## src/rtl/packet_types.sv

```systemverilog
// Shared flit and FSM types for the VC-aware CPU-to-NoC flitizer.
// Head flit fields are laid out in NODE_ID_W-wide slots from the LSB.
package packet_types;

    typedef enum logic [1:0] {
        FT_BODY     = 2'b00,
        FT_HEAD     = 2'b01,
        FT_TAIL     = 2'b10,
        FT_HEADTAIL = 2'b11
    } flit_type_t;

    typedef enum logic [1:0] {
        S_IDLE,
        S_HEAD,
        S_BODY
    } flitizer_state_t;

    localparam int HEAD_DST_FIELD = 0;
    localparam int HEAD_SRC_FIELD = 1;
    localparam int HEAD_LEN_FIELD = 2;

endpackage

```

## src/rtl/noc_credit_counter.sv

```systemverilog
// Credit counter for one router input buffer (one virtual channel).
// A return at full credit with no send holds the count and flags overflow.
module noc_credit_counter #(
    parameter int BUF_DEPTH = 4,
    localparam int CW = $clog2(BUF_DEPTH + 1)
) (
    input  logic clk,
    input  logic rst_n,
    input  logic inc,
    input  logic dec,
    output logic nonzero,
    output logic overflow
);

    localparam logic [CW-1:0] FULL = CW'(BUF_DEPTH);

    logic [CW-1:0] count_q;
    logic [CW-1:0] count_d;

    always_comb begin
        count_d  = count_q;
        overflow = 1'b0;
        case ({inc, dec})
            2'b10: begin
                if (count_q == FULL) overflow = 1'b1;
                else count_d = count_q + 1'b1;
            end
            2'b01: begin
                if (count_q != '0) count_d = count_q - 1'b1;
            end
            default: ;
        endcase
    end

    assign nonzero = (count_q != '0);

    always_ff @(posedge clk or negedge rst_n) begin
        if (!rst_n) count_q <= FULL;
        else count_q <= count_d;
    end

endmodule

```

## src/rtl/cpu_to_noc_flitizer_vc.sv

```systemverilog
// Turns one CPU packet request into head/body/tail flits on a credited VC.
// Optional CPU_TO_NOC_FLITIZER_PARITY_EN adds a registered even-parity bit.
module cpu_to_noc_flitizer_vc
    import packet_types::*;
#(
    parameter int FLIT_DATA_W = 32,
    parameter int MAX_BODY    = 4,
    parameter int NUM_VC      = 2,
    parameter int NODE_ID_W   = 8,
    parameter int SRC_ID      = 0,
    parameter int BUF_DEPTH   = 4,
    localparam int VC_W  = (NUM_VC > 1) ? $clog2(NUM_VC) : 1,
    localparam int LEN_W = $clog2(MAX_BODY + 1)
) (
    input  logic                          clk,
    input  logic                          rst_n,
    input  logic                          cpu_valid,
    output logic                          cpu_ready,
    input  logic [NODE_ID_W-1:0]          cpu_dst_id,
    input  logic [VC_W-1:0]               cpu_vc,
    input  logic [LEN_W-1:0]              cpu_len,
    input  logic [MAX_BODY*FLIT_DATA_W-1:0] cpu_payload,
    output logic                          noc_flit_valid,
    input  logic                          noc_flit_ready,
    output logic [1:0]                    noc_flit_type,
    output logic [VC_W-1:0]               noc_flit_vc,
    output logic [FLIT_DATA_W-1:0]        noc_flit_data,
`ifdef CPU_TO_NOC_FLITIZER_PARITY_EN
    output logic                          noc_flit_parity,
`endif
    input  logic [NUM_VC-1:0]             noc_credit_ret,
    output logic                          credit_err,
    output logic                          busy
);

    localparam int IDX_W = (MAX_BODY > 1) ? $clog2(MAX_BODY) : 1;

    flitizer_state_t state_q, state_d;
    flit_type_t      type_q, type_d;
    logic [LEN_W-1:0]       len_q, len_d;
    logic [VC_W-1:0]        vc_q, vc_d;
    logic [IDX_W-1:0]       idx_q, idx_d;
    logic [FLIT_DATA_W-1:0] data_q, data_d;
    logic [FLIT_DATA_W-1:0] payload_q [MAX_BODY];
    logic [FLIT_DATA_W-1:0] payload_d [MAX_BODY];
    logic                   err_q, err_d;
`ifdef CPU_TO_NOC_FLITIZER_PARITY_EN
    logic                   parity_q, parity_d;
`endif

    logic [NUM_VC-1:0]      credit_nz;
    logic [NUM_VC-1:0]      credit_ovf;
    logic [NUM_VC-1:0]      credit_dec;
    logic                   fire;
    logic [LEN_W-1:0]       len_in;
    logic [VC_W-1:0]        vc_in;
    logic [FLIT_DATA_W-1:0] head_data;

    // Credits only rise while waiting, so valid never drops before handshake
    assign noc_flit_valid = (state_q != S_IDLE) && credit_nz[vc_q];
    assign fire           = noc_flit_valid && noc_flit_ready;

    for (genvar v = 0; v < NUM_VC; v++) begin : g_vc
        assign credit_dec[v] = fire && (32'(vc_q) == v);
        noc_credit_counter #(
            .BUF_DEPTH(BUF_DEPTH)
        ) u_credit (
            .clk     (clk),
            .rst_n   (rst_n),
            .inc     (noc_credit_ret[v]),
            .dec     (credit_dec[v]),
            .nonzero (credit_nz[v]),
            .overflow(credit_ovf[v])
        );
    end

    always_comb begin
        len_in = (32'(cpu_len) > MAX_BODY) ? LEN_W'(MAX_BODY) : cpu_len;
        vc_in  = VC_W'(32'(cpu_vc) % NUM_VC);
        head_data = '0;
        head_data[HEAD_DST_FIELD*NODE_ID_W +: NODE_ID_W] = cpu_dst_id;
        head_data[HEAD_SRC_FIELD*NODE_ID_W +: NODE_ID_W] = NODE_ID_W'(SRC_ID);
        head_data[HEAD_LEN_FIELD*NODE_ID_W +: LEN_W]     = len_in;
    end

    always_comb begin
        state_d   = state_q;
        type_d    = type_q;
        len_d     = len_q;
        vc_d      = vc_q;
        idx_d     = idx_q;
        data_d    = data_q;
        payload_d = payload_q;
        err_d     = err_q | (|credit_ovf);
        case (state_q)
            S_IDLE: begin
                if (cpu_valid) begin
                    len_d  = len_in;
                    vc_d   = vc_in;
                    data_d = head_data;
                    type_d = (len_in == '0) ? FT_HEADTAIL : FT_HEAD;
                    for (int i = 0; i < MAX_BODY; i++)
                        payload_d[i] = cpu_payload[i*FLIT_DATA_W +: FLIT_DATA_W];
                    state_d = S_HEAD;
                end
            end
            S_HEAD: begin
                if (fire) begin
                    if (len_q == '0) begin
                        state_d = S_IDLE;
                    end else begin
                        state_d = S_BODY;
                        idx_d   = '0;
                        data_d  = payload_q[0];
                        type_d  = (32'(len_q) == 1) ? FT_TAIL : FT_BODY;
                    end
                end
            end
            S_BODY: begin
                if (fire) begin
                    if (32'(idx_q) + 1 == 32'(len_q)) begin
                        state_d = S_IDLE;
                    end else begin
                        idx_d  = idx_q + 1'b1;
                        data_d = payload_q[idx_q + 1'b1];
                        type_d = (32'(idx_q) + 2 == 32'(len_q)) ? FT_TAIL : FT_BODY;
                    end
                end
            end
            default: state_d = S_IDLE;
        endcase
`ifdef CPU_TO_NOC_FLITIZER_PARITY_EN
        parity_d = ^{type_d, vc_d, data_d};
`endif
    end

    always_ff @(posedge clk or negedge rst_n) begin
        if (!rst_n) begin
            state_q <= S_IDLE;
            type_q  <= FT_BODY;
            len_q   <= '0;
            vc_q    <= '0;
            idx_q   <= '0;
            data_q  <= '0;
            err_q   <= 1'b0;
            for (int i = 0; i < MAX_BODY; i++) payload_q[i] <= '0;
`ifdef CPU_TO_NOC_FLITIZER_PARITY_EN
            parity_q <= 1'b0;
`endif
        end else begin
            state_q   <= state_d;
            type_q    <= type_d;
            len_q     <= len_d;
            vc_q      <= vc_d;
            idx_q     <= idx_d;
            data_q    <= data_d;
            err_q     <= err_d;
            payload_q <= payload_d;
`ifdef CPU_TO_NOC_FLITIZER_PARITY_EN
            parity_q  <= parity_d;
`endif
        end
    end

    assign cpu_ready     = (state_q == S_IDLE);
    assign busy          = (state_q != S_IDLE);
    assign noc_flit_type = type_q;
    assign noc_flit_vc   = vc_q;
    assign noc_flit_data = data_q;
    assign credit_err    = err_q;
`ifdef CPU_TO_NOC_FLITIZER_PARITY_EN
    assign noc_flit_parity = parity_q;
`endif

endmodule

```

## config.mk

```make
export PLATFORM = ihp-sg13g2
export DESIGN_NAME = cpu_to_noc_flitizer_vc
export DESIGN_NICKNAME = d
export VERILOG_FILES = /design/src/rtl/packet_types.sv /design/src/rtl/noc_credit_counter.sv /design/src/rtl/cpu_to_noc_flitizer_vc.sv
export SDC_FILE = /design/constraint.sdc
export NUM_CORES = 1
export LEC_CHECK = 0
export BUFFER_PORTS_ARGS = -buffer_cell sg13g2_buf_4
export CORE_UTILIZATION = 37
export CTS_BUF_LIST = sg13g2_buf_4 sg13g2_buf_8
export DETAILED_ROUTE_END_ITERATION = 10
export GPL_ROUTABILITY_DRIVEN = 0
export PLACE_DENSITY = 0.63
export SYNTH_ARGS = -nofsm -noshare
export SYNTH_HDL_FRONTEND = slang
export SYNTH_HIERARCHICAL = 1
export SYNTH_SLANG_ARGS = --single-unit
```

## constraint.sdc

```tcl
create_clock -name clk -period 1.4 [get_ports clk]
set_input_delay 0.21 -clock clk [delete_from_list [all_inputs] [get_ports clk]]
set_output_delay 0.21 -clock clk [all_outputs]
set_load 0.05 [all_outputs]
```

== After elaboration in Yosys (flattened, before gate mapping) ==
Index checks and enable logic that the tools add are counted.

* Bits of input ports: 146
* Flip-flop bits (word level): 177
* Output and inout port bits: 39
* Word-level logic and storage cells: 110

* Reduce and logical (&&, ||, !) cells: 21
* Mux-type cells: 42
* Bitwise operators: 3
* Equality and inequality tests: 21
* Order comparisons: 3
* $add $sub $neg: 7

{| class="wikitable"
|+ Operator list
! cell !! count
|-
| 2-to-1 mux 32 bit || 7
|-
| case mux 32 bit (3 select lines) || 1
|-
| binary-select mux 32 bit (select 2 bit) || 1
|-
| 2-to-1 mux 2 bit || 17
|-
| inequality test 2 bit, second input constant || 8
|-
| 2-to-1 mux 3 bit || 5
|-
| case mux 2 bit (3 select lines) || 2
|-
| case mux 3 bit (2 select lines) || 2
|-
| nonzero test 3 bit || 3
|-
| nonzero test 2 bit || 4
|-
| adder 3 x 1 -> 3 bit, second input constant || 2
|-
| == test 2 x 1 -> 1 bit, second input constant || 3
|-
| == test 2 bit, second input constant || 3
|-
| == test 3 bit || 2
|-
| == test 3 bit, second input constant || 2
|-
| zero test 3 bit || 2
|-
| 2-to-1 mux 1 bit || 6
|-
| AND reduction 3 bit || 2
|-
| AND reduction 6 bit || 1
|-
| subtractor 3 x 1 -> 3 bit, second input constant || 2
|-
| AND reduction 5 bit || 1
|-
| logical AND 1 bit || 4
|-
| inequality test 2 x 1 -> 1 bit, second input constant || 2
|-
| case mux 2 bit (2 select lines) || 1
|-
| other kinds (14) || 14
|}

== Depth between registers and ports, before layout ==
Gate-level depths: netlist (run 1).

* Depth after elaboration: 10
* Depth in mapped cells: 11
* Depth with buffers taken out: 8

== Modules after synthesis ==
Netlist (run 1), hierarchy kept.

{| class="wikitable"
|+ By module, submodules not included
! module !! times used !! cells each !! area an instance (um^2)
|-
| cpu_to_noc_flitizer_vc || 1 || 612 || 14,131.3
|-
| noc_credit_counter at g_vc[1].u_credit || 1 || 28 || 444.5
|-
| noc_credit_counter at g_vc[0].u_credit || 1 || 28 || 404.6
|}

== Worst setup path before layout (run 1) ==
OpenSTA, ideal clock, no wires.

* Path kind: reg-to-reg
* Start: reg state_q[1]
* End: reg data_q[5], in the netlist noc_flit_data[5]
* Path slack: -27 ps
* Clock period less this slack: 1,427 ps
* Library setup time: 125 ps
* Arrival: 1,302 ps
* Data required time: 1,275 ps
* Stages on the path, launching flop included: 11
* Cell sequence: dfrbpq_1 > nor2_2 > inv_2 > and3_1 > buf_2 > nand2b_1 > o21ai_1 > buf_8 > buf_16 > nor2b_1 > a21oi_2

* Elaborated cells between the ends (all ways): 14
* Those cells by class: eq/ne: 7; mux: 1; reduce/logical: 6

{| class="wikitable"
|+ RTL lines
! what !! line !! RTL
|-
| start: declaration || cpu_to_noc_flitizer_vc.sv:38 || <nowiki>flitizer_state_t state_q, state_d;</nowiki>
|-
| start signal: assignment || cpu_to_noc_flitizer_vc.sv:151 || <nowiki>state_q <= state_d;</nowiki>
|-
| zero test 2 bit (*) || -- ||
|-
| via cpu_ready || cpu_to_noc_flitizer_vc.sv:18 || <nowiki>output logic cpu_ready,</nowiki>
|-
| inequality test 2 bit (no line) / nonzero test 3 bit (equally long branches) || -- ||
|-
| AND reduction 6 bit (no line) || -- ||
|-
| end signal: assignment || cpu_to_noc_flitizer_vc.sv:156 || <nowiki>data_q <= data_d;</nowiki>
|-
| end: declaration || cpu_to_noc_flitizer_vc.sv:43 || <nowiki>logic [FLIT_DATA_W-1:0] data_q, data_d;</nowiki>
|}

The timed path passes the listed nets; every way through them passes the cells marked *.
A chain may end at the register's enable or synchronous reset.

== Worst setup path after layout (run 1) ==
* Start: reg len_q[0]
* End: reg data_q[6], in the netlist noc_flit_data[6]

* Word-level cells in the longest chain between the ends: 3
* Elaborated cells between the ends (all ways): 5
* Those cells by class: eq/ne: 3; reduce/logical: 2

{| class="wikitable"
|+ RTL lines
! what !! line !! RTL
|-
| start: declaration || cpu_to_noc_flitizer_vc.sv:40 || <nowiki>logic [LEN_W-1:0] len_q, len_d;</nowiki>
|-
| start signal: assignment || cpu_to_noc_flitizer_vc.sv:153 || <nowiki>len_q <= len_d;</nowiki>
|-
| == test 3 bit / zero test 3 bit (equally long branches) || cpu_to_noc_flitizer_vc.sv:121, cpu_to_noc_flitizer_vc.sv:109 ||
|-
| inequality test 2 bit (no line) || -- ||
|-
| AND reduction 6 bit (no line) (*) || -- ||
|}

Mark *: on every way between the ends. The rest lies on a longest branch, timed or not.

==> impl_metrics.toml, run 1 <==
[routing]
wirelength_metal2_mm = 16.97
metal4WireLength_um = 278
detail-route-antenna-nets = 0
wirelength_mm = 31.84
via_per_inst = 5.949
drt-wirelength-per-cell_um = 31.99
via_count = 5919
drc_errors = 0
drt_first_iter_violations = 238
dr.pass1.iters = 4
wl_metal3_mm = 14.59

[yosys]
syn_inst = 668
netlist_top_cells_area = "dfrbpq_1 58%, mux2_1 21%, o21ai_1 2.5%"
synth_mux_area_share_pct = 20.83
synth.top_cell.area_share_pct = 57.88
synth_compound_area_share_pct = 9.210
synth_seq_cells = 177
synth_simple_gate_area_share_pct = 6.795
yosysTopAreaCell = "dfrbpq_1"
yosysSeqAreaShare_pct = 57.88
synth_area_um2 = 14980
syn_nets = 814
syn_area_per_cell_um2 = 22.43
synthXorXnorAreaFrac_pct = 0.2907
synth_cell_types = 32
synth_comb_area_leader = "multiplexers"
ys.warnings.count = 5

[pwr]
peakVddDrop_mv = 15.31
combPwrFrac_pct = 29.0
seqPwrFrac_pct = 51.8
leakage_nw = 1410
cell_internal_pwr_mw = 16.03
powerDensity_nw_per_um2 = 1101
p_sw_share_pct = 24.89
switchingPower_mw = 5.311
p_clk_share_pct = 19.2

[setup_path]
cpMaxStageDelayCell = "dfrbpq_1"
endpoint = "noc_flit_data[6]"
critPathArrivalTime_ns = 1.49
setup.worst_path.start = "len_q[0]"
reg2reg_slack_ns = 0.09
slowest_delay_ns = 0.22
cp-end-kind = "register"
rr_startpoint = "len_q[0]"
cp-start-kind = "register"
crit_buf_inv = 3
reg2reg_depth = 8
crit_chain = "inv_1 -> nor4_2 -> a221oi_1 -> o21ai_1 -> buf_4 -> buf_8 -> nor2b_1 -> a21oi_2"
required_ns = 1.58
critPathKind = "register to register"
timing.rr.end = "noc_flit_data[6]"
critPathMaxFanout = 8
path_depth = 8
crit_family = "buffers and inverters"

[place]
portBuffers = 184
dp.cells = 927
hpwl_mm = 25.36

[timing]
fin_crit_ns = 1.307
maxSlewViolCount = 0
hold_viol = 0
worst_clock_skew_ns = 0.006757
rsz0062_at_grt = "no"
drv_fanout = 1
timing.fmax_ghz = 0.7654
setup_viol = 0
period_share_pct = 93.33
worstMarginPinSlew_ns = 0.2495
slew_headroom_pct = 90.05

[global_route]
grt.total_usage_pct = 7.563
grt-ovfl-total = 0
grt_max_degree = 17
first_global_vias = 6586
antenna_found_initial = 0
grt_pass1_wl_mm = 47.61

[die]
die_w_um = 236.2
boundaryPins = 185
die_area_um2 = 55800
rows = 52
start_util_pct = 37.99
core_um2 = 39440
fp.dieH_um = 236.2
tap_cells = 0

[clock_tree]
clock_latency_ns = 0.31
cts-root-buf = "buf_8"
path_clk_slew_ns = 0.03
cts_buffers = 49
clockBufferDepth = 3
cts_num_sinks = 177
hold_buffers = 0
h-tree-depth = 5
cts_tree = "done"

[layout]
n_antenna_cell = 0
final.fill_count = 2188
layoutNonFillerInstCount = 995
fin_nets = 1128
multi_input_area_um2 = 5579
layout_common_cells = "193 x buf_4, 175 x dfrbpq_1, 172 x mux2_1, 94 x buf_1, 54 x buf_8"
layout_commonest_cell = "buf_4"
post-route-util_pct = 49.14
regArea_um2 = 8675
area_growth_pct = 29.36
final_layout_size_suffix_gt1_share_pct = 28.84

[outcome]
status = "complete, but fails checks"
violations = "max-fanout violations"

[min_path]
hp-class = "input pin to register"

[flow_run]
drv_cap = 0
-- metal layers --
metal	share of wire, %	global-route usage [%]	vias to the layer above
Metal3	46	12.74	42
Metal2	53	17.89	2689
Metal1	-	-	3188
Metal4	0.87	0.09365	0
Metal5	0	0	-
-- layout make-up --
type,count,share of cell area (%)
clock inverters,15,0.4213
multi-input cells,424,28.79
clock buffers,49,5.964
flip-flops and latches,177,44.76
repair buffers,311,19.47
inverters,19,0.5898
-- power groups by stage --
stage	registers (mW)	logic (mW)	clock network, mW
floorplan	11.4	3.94	0
global placement	11.1	6.04	0
detailed placement	11.1	6.13	0
CTS	11.1	6.16	4.14
global route	11.3	6.72	4.35
finish	11.1	6.19	4.09
-- cell usage after synthesis, drive strengths merged --
| library cell | instances |
|---|---|
| buf | 48 |
| nand2b | 12 |
| inv | 19 |
| nor4 | 5 |
| nand3 | 1 |
| nand2 | 28 |
| nor3 | 11 |
| xnor2 | 3 |
| dfrbpq | 177 |
| or3 | 1 |
| a221oi | 19 |
| a21oi | 43 |
| nor2 | 29 |
| or2 | 2 |
| and3 | 3 |
| and2 | 3 |
| nor2b | 17 |
| o21ai | 41 |
| nand3b | 4 |
| mux2 | 172 |
| a22oi | 30 |
-- sequential cells by signal, summed over array words and instances (netlist names) --
signal and cells:
payload_q 128, noc_flit_data 32, g_vc.u_credit/count_q 6, len_q 3
idx_q 2, noc_flit_type 2, state_q 2, credit_err 1
noc_flit_vc 1
-- worst min path at each step --
| stage | from | end | slack (ns) | depth (start not counted) |
|---|---|---|---|---|
| after floorplan | noc_credit_ret[1] | g_vc[1].u_credit/count_q[2] | 0.29 | 1 |
| after global placement | noc_flit_data[13] | noc_flit_data[13] | 0.28 | 2 |
| after detailed placement | noc_flit_data[13] | noc_flit_data[13] | 0.28 | 2 |
| after CTS | cpu_payload[117] | payload_q[21] | 0.06 | 2 |
| after global routing | cpu_payload[115] | payload_q[19] | 0.04 | 2 |
| final | noc_credit_ret[1] | g_vc[1].u_credit/count_q[2] | 0.09 | 2 |
-- logic make-up (layout without fill, tap and decap cells) --
group,after synthesis,after routing
mux,172,172
buf+inv,67,394
xor+xnor,3,3
flops,177,177
compound gates,133,133
simple gates,116,116
-- repair_timing --
item	4_1_cts	5_1_grt
setup buffers	0	4
endpoints found under the setup margin	38	62
hold endpoints to repair	0	0
pin swaps	0	1
resized for setup	5	18
-- per-stage QoR --
stage / setup TNS, ns / hold WS, ns / area, um2 / setup WS (ns) / total power [mW]
floorplan: 0 / 0.2915 / 14990 / 0.04253 / 15.37
global placement: 0 / 0.2750 / 18040 / 0.01850 / 17.16
detailed placement: -3.319 / 0.2830 / 18050 / -0.1255 / 17.23
CTS: 0 / 0.06073 / 19290 / 0.02995 / 21.37
global route: 0 / 0.04469 / 19380 / 0.001476 / 22.33
finish: 0 / 0.08728 / 19380 / 0.09343 / 21.34
(Power assumes the default switching activity.)
==> inputs of run 2 (changes only) <==
==> constraint.sdc (replaced) <==
create_clock -name clk -period 1.45 [get_ports clk]
set_input_delay 0.2175 -clock clk [delete_from_list [all_inputs] [get_ports clk]]
set_output_delay 0.2175 -clock clk [all_outputs]
set_load 0.05 [all_outputs]
==> impl_metrics.toml, run 2 (same netlist as run 1, synthesis figures left out) <==
[outcome]
status = "complete, but fails checks"
violations = "max-fanout violations"

[layout]
regMostFlops = "payload_q"
fin_nets = 1117
final.fill_count = 2240
area_growth_pct = 28.47
n_antenna_cell = 0
layoutNonFillerInstCount = 984
layout_common_cells = "192 x buf_4, 177 x dfrbpq_1, 172 x mux2_1, 81 x buf_1, 52 x buf_8"
fin_area_um2 = 19250
final_layout_size_suffix_gt1_share_pct = 28.66
largest_reg_flops = 128
layout_commonest_cell = "buf_4"

[timing]
worstMarginPinSlew_ns = 0.2442
rsz0062_at_grt = "yes"
worst_clock_skew_ns = 0.009137
finalWorstSetupSlack_ns = 0.07899
setup_viol = 0
period_share_pct = 94.55
slew_headroom_pct = 90.26
drv_fanout = 1
maxSlewViolCount = 0
hold_viol = 0
timing.fmax_ghz = 0.7294
fin_crit_ns = 1.371

[setup_path]
critPathArrivalTime_ns = 1.55
slowest_delay_ns = 0.17
cpMaxStageDelayCell = "dfrbpq_1"
critPathKind = "register to register"
cp-end-kind = "register"
crit_chain = "inv_1 -> nand3_1 -> mux2_1 -> and3_2 -> nand2b_1 -> o21ai_1 -> buf_2 -> buf_4 -> buf_2 -> nand2_1 -> o21ai_1"
required_ns = 1.63
cp-start-kind = "register"
critPathMaxFanout = 8

[min_path]
hp-class = "input pin to register"

[routing]
drt_first_iter_violations = 253
drt-wirelength-per-cell_um = 32.27
dr.pass1.iters = 4
detail-route-antenna-nets = 0
wirelength_mm = 31.76
drc_errors = 0
via_count = 5841
via_per_inst = 5.936

[place]
dp.cells = 916
hpwl_mm = 25.31
pre_cts_ws_ns = 0.004407
dpl_cell_area_um2 = 17900
portBuffers = 184

[clock_tree]
h-tree-depth = 5
path_clk_slew_ns = 0.03
clockBufferDepth = 3
clock_latency_ns = 0.31
cts_buffers = 49
cts_num_sinks = 177
cts_tree = "done"
cts-root-buf = "buf_8"

[global_route]
grt.total_usage_pct = 7.603
antenna_found_initial = 0
grt_pass1_wl_mm = 48.13
grt_max_degree = 17
grt-ovfl-total = 0
first_global_vias = 6681

[die]
rows = 52
tap_cells = 0
start_util_pct = 37.99
core_um2 = 39440
fp.dieH_um = 236.2
die_area_um2 = 55800
boundaryPins = 185
die_w_um = 236.2

[pwr]
peakVddDrop_mv = 13.72
leakage_nw = 1407
powerDensity_nw_per_um2 = 1065
p_total_mw = 20.50

[flow_run]
drv_cap = 0
==> run 2: layer usage <==
layer	vias up	track usage [%]	routed length (um)
Metal1	3170	-	-
Metal2	2639	17.97	16660
Metal3	32	12.86	14790
Metal4	0	0.03902	309
Metal5	-	0	0
==> run 2: worst max-delay path: cells and delay by family, from the launching register on <==
kind	cells	cell delay [ns]
compound gates	2	0.10
flops	1	0.17
simple gates	4	0.39
buf+inv	4	0.44
mux	1	0.14
==> run 2: what timing repair did <==
action,4_1_cts,5_1_grt
pin swaps,1,2
setup buffers,2,3
hold buffers,0,0
endpoints found under the setup margin,4,57
gates resized for setup,0,21
==> run 2: stage by stage <==
| step | util [%] | hold WS [ns] | TNS (ns) |
|---|---|---|---|
| 4_1_cts | 48.56 | 0.06819 | 0 |
| 2_1_floorplan | - | 0.2986 | 0 |
| 5_1_grt | 48.80 | 0.04634 | -0.3929 |
| 3_5_place_dp | 45.38 | 0.2816 | 0 |
| 3_3_place_gp | 45.36 | 0.2759 | 0 |
| 6_report | 48.80 | 0.08659 | 0 |
==> run 2: area by class of cell <==
| type | count | area [um2] | share of cell area (%) |
|---|---|---|---|
| Sequential cell | 177 | 8671 | 45.05 |
| Multi-Input combinational cell | 424 | 5567 | 28.92 |
| Inverter | 19 | 108.9 | 0.5656 |
| Clock buffer | 49 | 1156 | 6.005 |
| Clock inverter | 15 | 81.65 | 0.4242 |
| Timing Repair Buffer | 300 | 3663 | 19.03 |
==> run 2: power by group <==
group / switching (mW) / internal (mW) / total, mW
sequential: 0.838 / 9.80 / 10.6
combinational: 2.79 / 3.10 / 5.89
clock: 1.47 / 2.51 / 3.97
==> run 2: path summary, 6_finish.rpt <==
path	start	endpoint	slack (ns)	depth (start not counted)
worst max-delay path	g_vc[0].u_credit/count_q[1]	noc_flit_data[12]	0.08	11
worst min-delay path	noc_credit_ret[1]	g_vc[1].u_credit/count_q[2]	0.09	2
worst max register to register	g_vc[0].u_credit/count_q[1]	noc_flit_data[12]	0.08	11
worst min register to register	noc_flit_data[9]	noc_flit_data[9]	0.29	2
max in group asynchronous	rst_n	payload_q[61]	0.77	4
min in group asynchronous	rst_n	idx_q[1]	0.14	1
==> inputs of run 3 (changes only) <==
--- a/config.mk
+++ b/config.mk
@@ -6,6 +6,7 @@
 export NUM_CORES = 1
 export LEC_CHECK = 0
 export BUFFER_PORTS_ARGS = -buffer_cell sg13g2_buf_4
+export CORE_MARGIN = 17
 export CORE_UTILIZATION = 37
 export CTS_BUF_LIST = sg13g2_buf_4 sg13g2_buf_8
 export DETAILED_ROUTE_END_ITERATION = 10
==> impl_metrics.toml, run 3 (same netlist as run 1, synthesis figures left out) <==
[outcome]
status = "complete, but fails checks"
violations = "max-fanout violations"

[layout]
layout_common_cells = "190 x buf_4, 177 x dfrbpq_1, 172 x mux2_1, 90 x buf_1, 54 x buf_8"
largest_reg_flops = 128
multi_input_area_um2 = 5572
fin_nets = 1123
regMostFlops = "payload_q"
layout_commonest_cell = "buf_4"
final.fill_count = 2225
area_growth_pct = 28.88
post-route-util_pct = 48.96
layoutNonFillerInstCount = 990
n_antenna_cell = 0
regArea_um2 = 8671
final_layout_size_suffix_gt1_share_pct = 28.28

[global_route]
first_global_vias = 6688
grt-ovfl-total = 0
grt.total_usage_pct = 7.796
antenna_found_initial = 0
grt_max_degree = 17
grt_pass1_wl_mm = 49.05

[routing]
drc_errors = 0
wirelength_mm = 32.22
via_per_inst = 5.991
via_count = 5931
drt-wirelength-per-cell_um = 32.54
dr.pass1.iters = 4
drt_first_iter_violations = 210
detail-route-antenna-nets = 0

[setup_path]
critPathMaxFanout = 8
reg2reg_depth = 10
cp-end-kind = "register"
critPathArrivalTime_ns = 1.56
required_ns = 1.62
critPathKind = "register to register"
cp-start-kind = "register"

[die]
tap_cells = 0
start_util_pct = 37.99
fp.dieH_um = 235.2
rows = 52
core_um2 = 39440
boundaryPins = 185
die_area_um2 = 55330
die_w_um = 235.2

[clock_tree]
path_clk_slew_ns = 0.03
clockBufferDepth = 3
clock_latency_ns = 0.30
cts_num_sinks = 177
h-tree-depth = 5
cts_tree = "done"
cts_buffers = 49
cts-root-buf = "buf_8"

[min_path]
hold_depth = 3
hp-class = "input pin to register"

[pwr]
peakVddDrop_mv = 9.235
leakage_nw = 1407
powerDensity_nw_per_um2 = 1066
p_total_mw = 20.59

[timing]
hold_viol = 0
period_share_pct = 95.59
drv_fanout = 1
setup_viol = 0
worst_clock_skew_ns = 0.005616
worstMarginPinSlew_ns = 0.2437
slew_headroom_pct = 90.28
timing.fmax_ghz = 0.7215
maxSlewViolCount = 0
finalSetupTns_ns = 0
finalWorstSetupSlack_ns = 0.06395
fin_crit_ns = 1.386

[place]
portBuffers = 184
hpwl_mm = 25.27
pre_cts_ws_ns = -0.04531
dp.cells = 920

[flow_run]
drv_cap = 0
==> run 3: changes by cell type in the layout (fill, tap and decap cells not counted), sizes merged <==
cell  delta
buf      +6
==> run 3: path summary, 6_finish.rpt <==
| check | start | to | slack, ns |
|---|---|---|---|
| max reg2reg | len_q[1] | noc_flit_data[10] | 0.06 |
| min reg2reg | noc_flit_data[8] | noc_flit_data[8] | 0.29 |
| max in group asynchronous | rst_n | payload_q[70] | 0.82 |
| min in group asynchronous | rst_n | payload_q[87] | 0.26 |
| max | len_q[1] | noc_flit_data[10] | 0.06 |
| min | cpu_len[0] | len_q[0] | 0.09 |
==> run 3: cell type report <==
| cell class | instances | area share, % |
|---|---|---|
| Clock buffer | 49 | 5.986 |
| Inverter | 19 | 0.5638 |
| Sequential cell | 177 | 44.91 |
| Timing Repair Buffer | 306 | 19.26 |
| Multi-Input combinational cell | 424 | 28.86 |
| Clock inverter | 15 | 0.4229 |
==> run 3: what timing repair did <==
item	4_1_cts	5_1_grt
pin swaps	1	5
resized for setup	0	13
setup endpoints to repair	13	44
hold buffers	0	0
setup buffers	1	5
==> run 3: through the flow <==
stage / cell area [um2] / hold slack (ns)
2_1_floorplan: 14980 / 0.2986
3_3_place_gp: 17990 / 0.2765
3_5_place_dp: 17990 / 0.2819
4_1_cts: 19230 / 0.06751
5_1_grt: 19310 / 0.06474
6_report: 19310 / 0.09370
==> run 3: power by group <==
group | internal [mW] | switching (mW) | total, mW
Combinational | 3.14 | 2.84 | 5.98
Sequential | 9.80 | 0.837 | 10.6
Clock | 2.51 | 1.47 | 3.97
==> run 3: metal layers <==
metal	vias up	routed length, um	global-route usage (%)
Metal2	2718	16960	18.41
Metal3	35	15090	13.23
Metal1	3176	-	-
Metal5	-	7	0
Metal4	2	165	0.03143
==> run 3: critical path, cell delays in order (launching register included) <==
cell and delay, ns:
dfrbpq_1 0.22, nor2b_2 0.12, nor4_2 0.15, a221oi_1 0.14, o21ai_1 0.12, buf_2 0.12
buf_8 0.09, buf_8 0.08, buf_4 0.10, nand2_1 0.07, o21ai_1 0.05
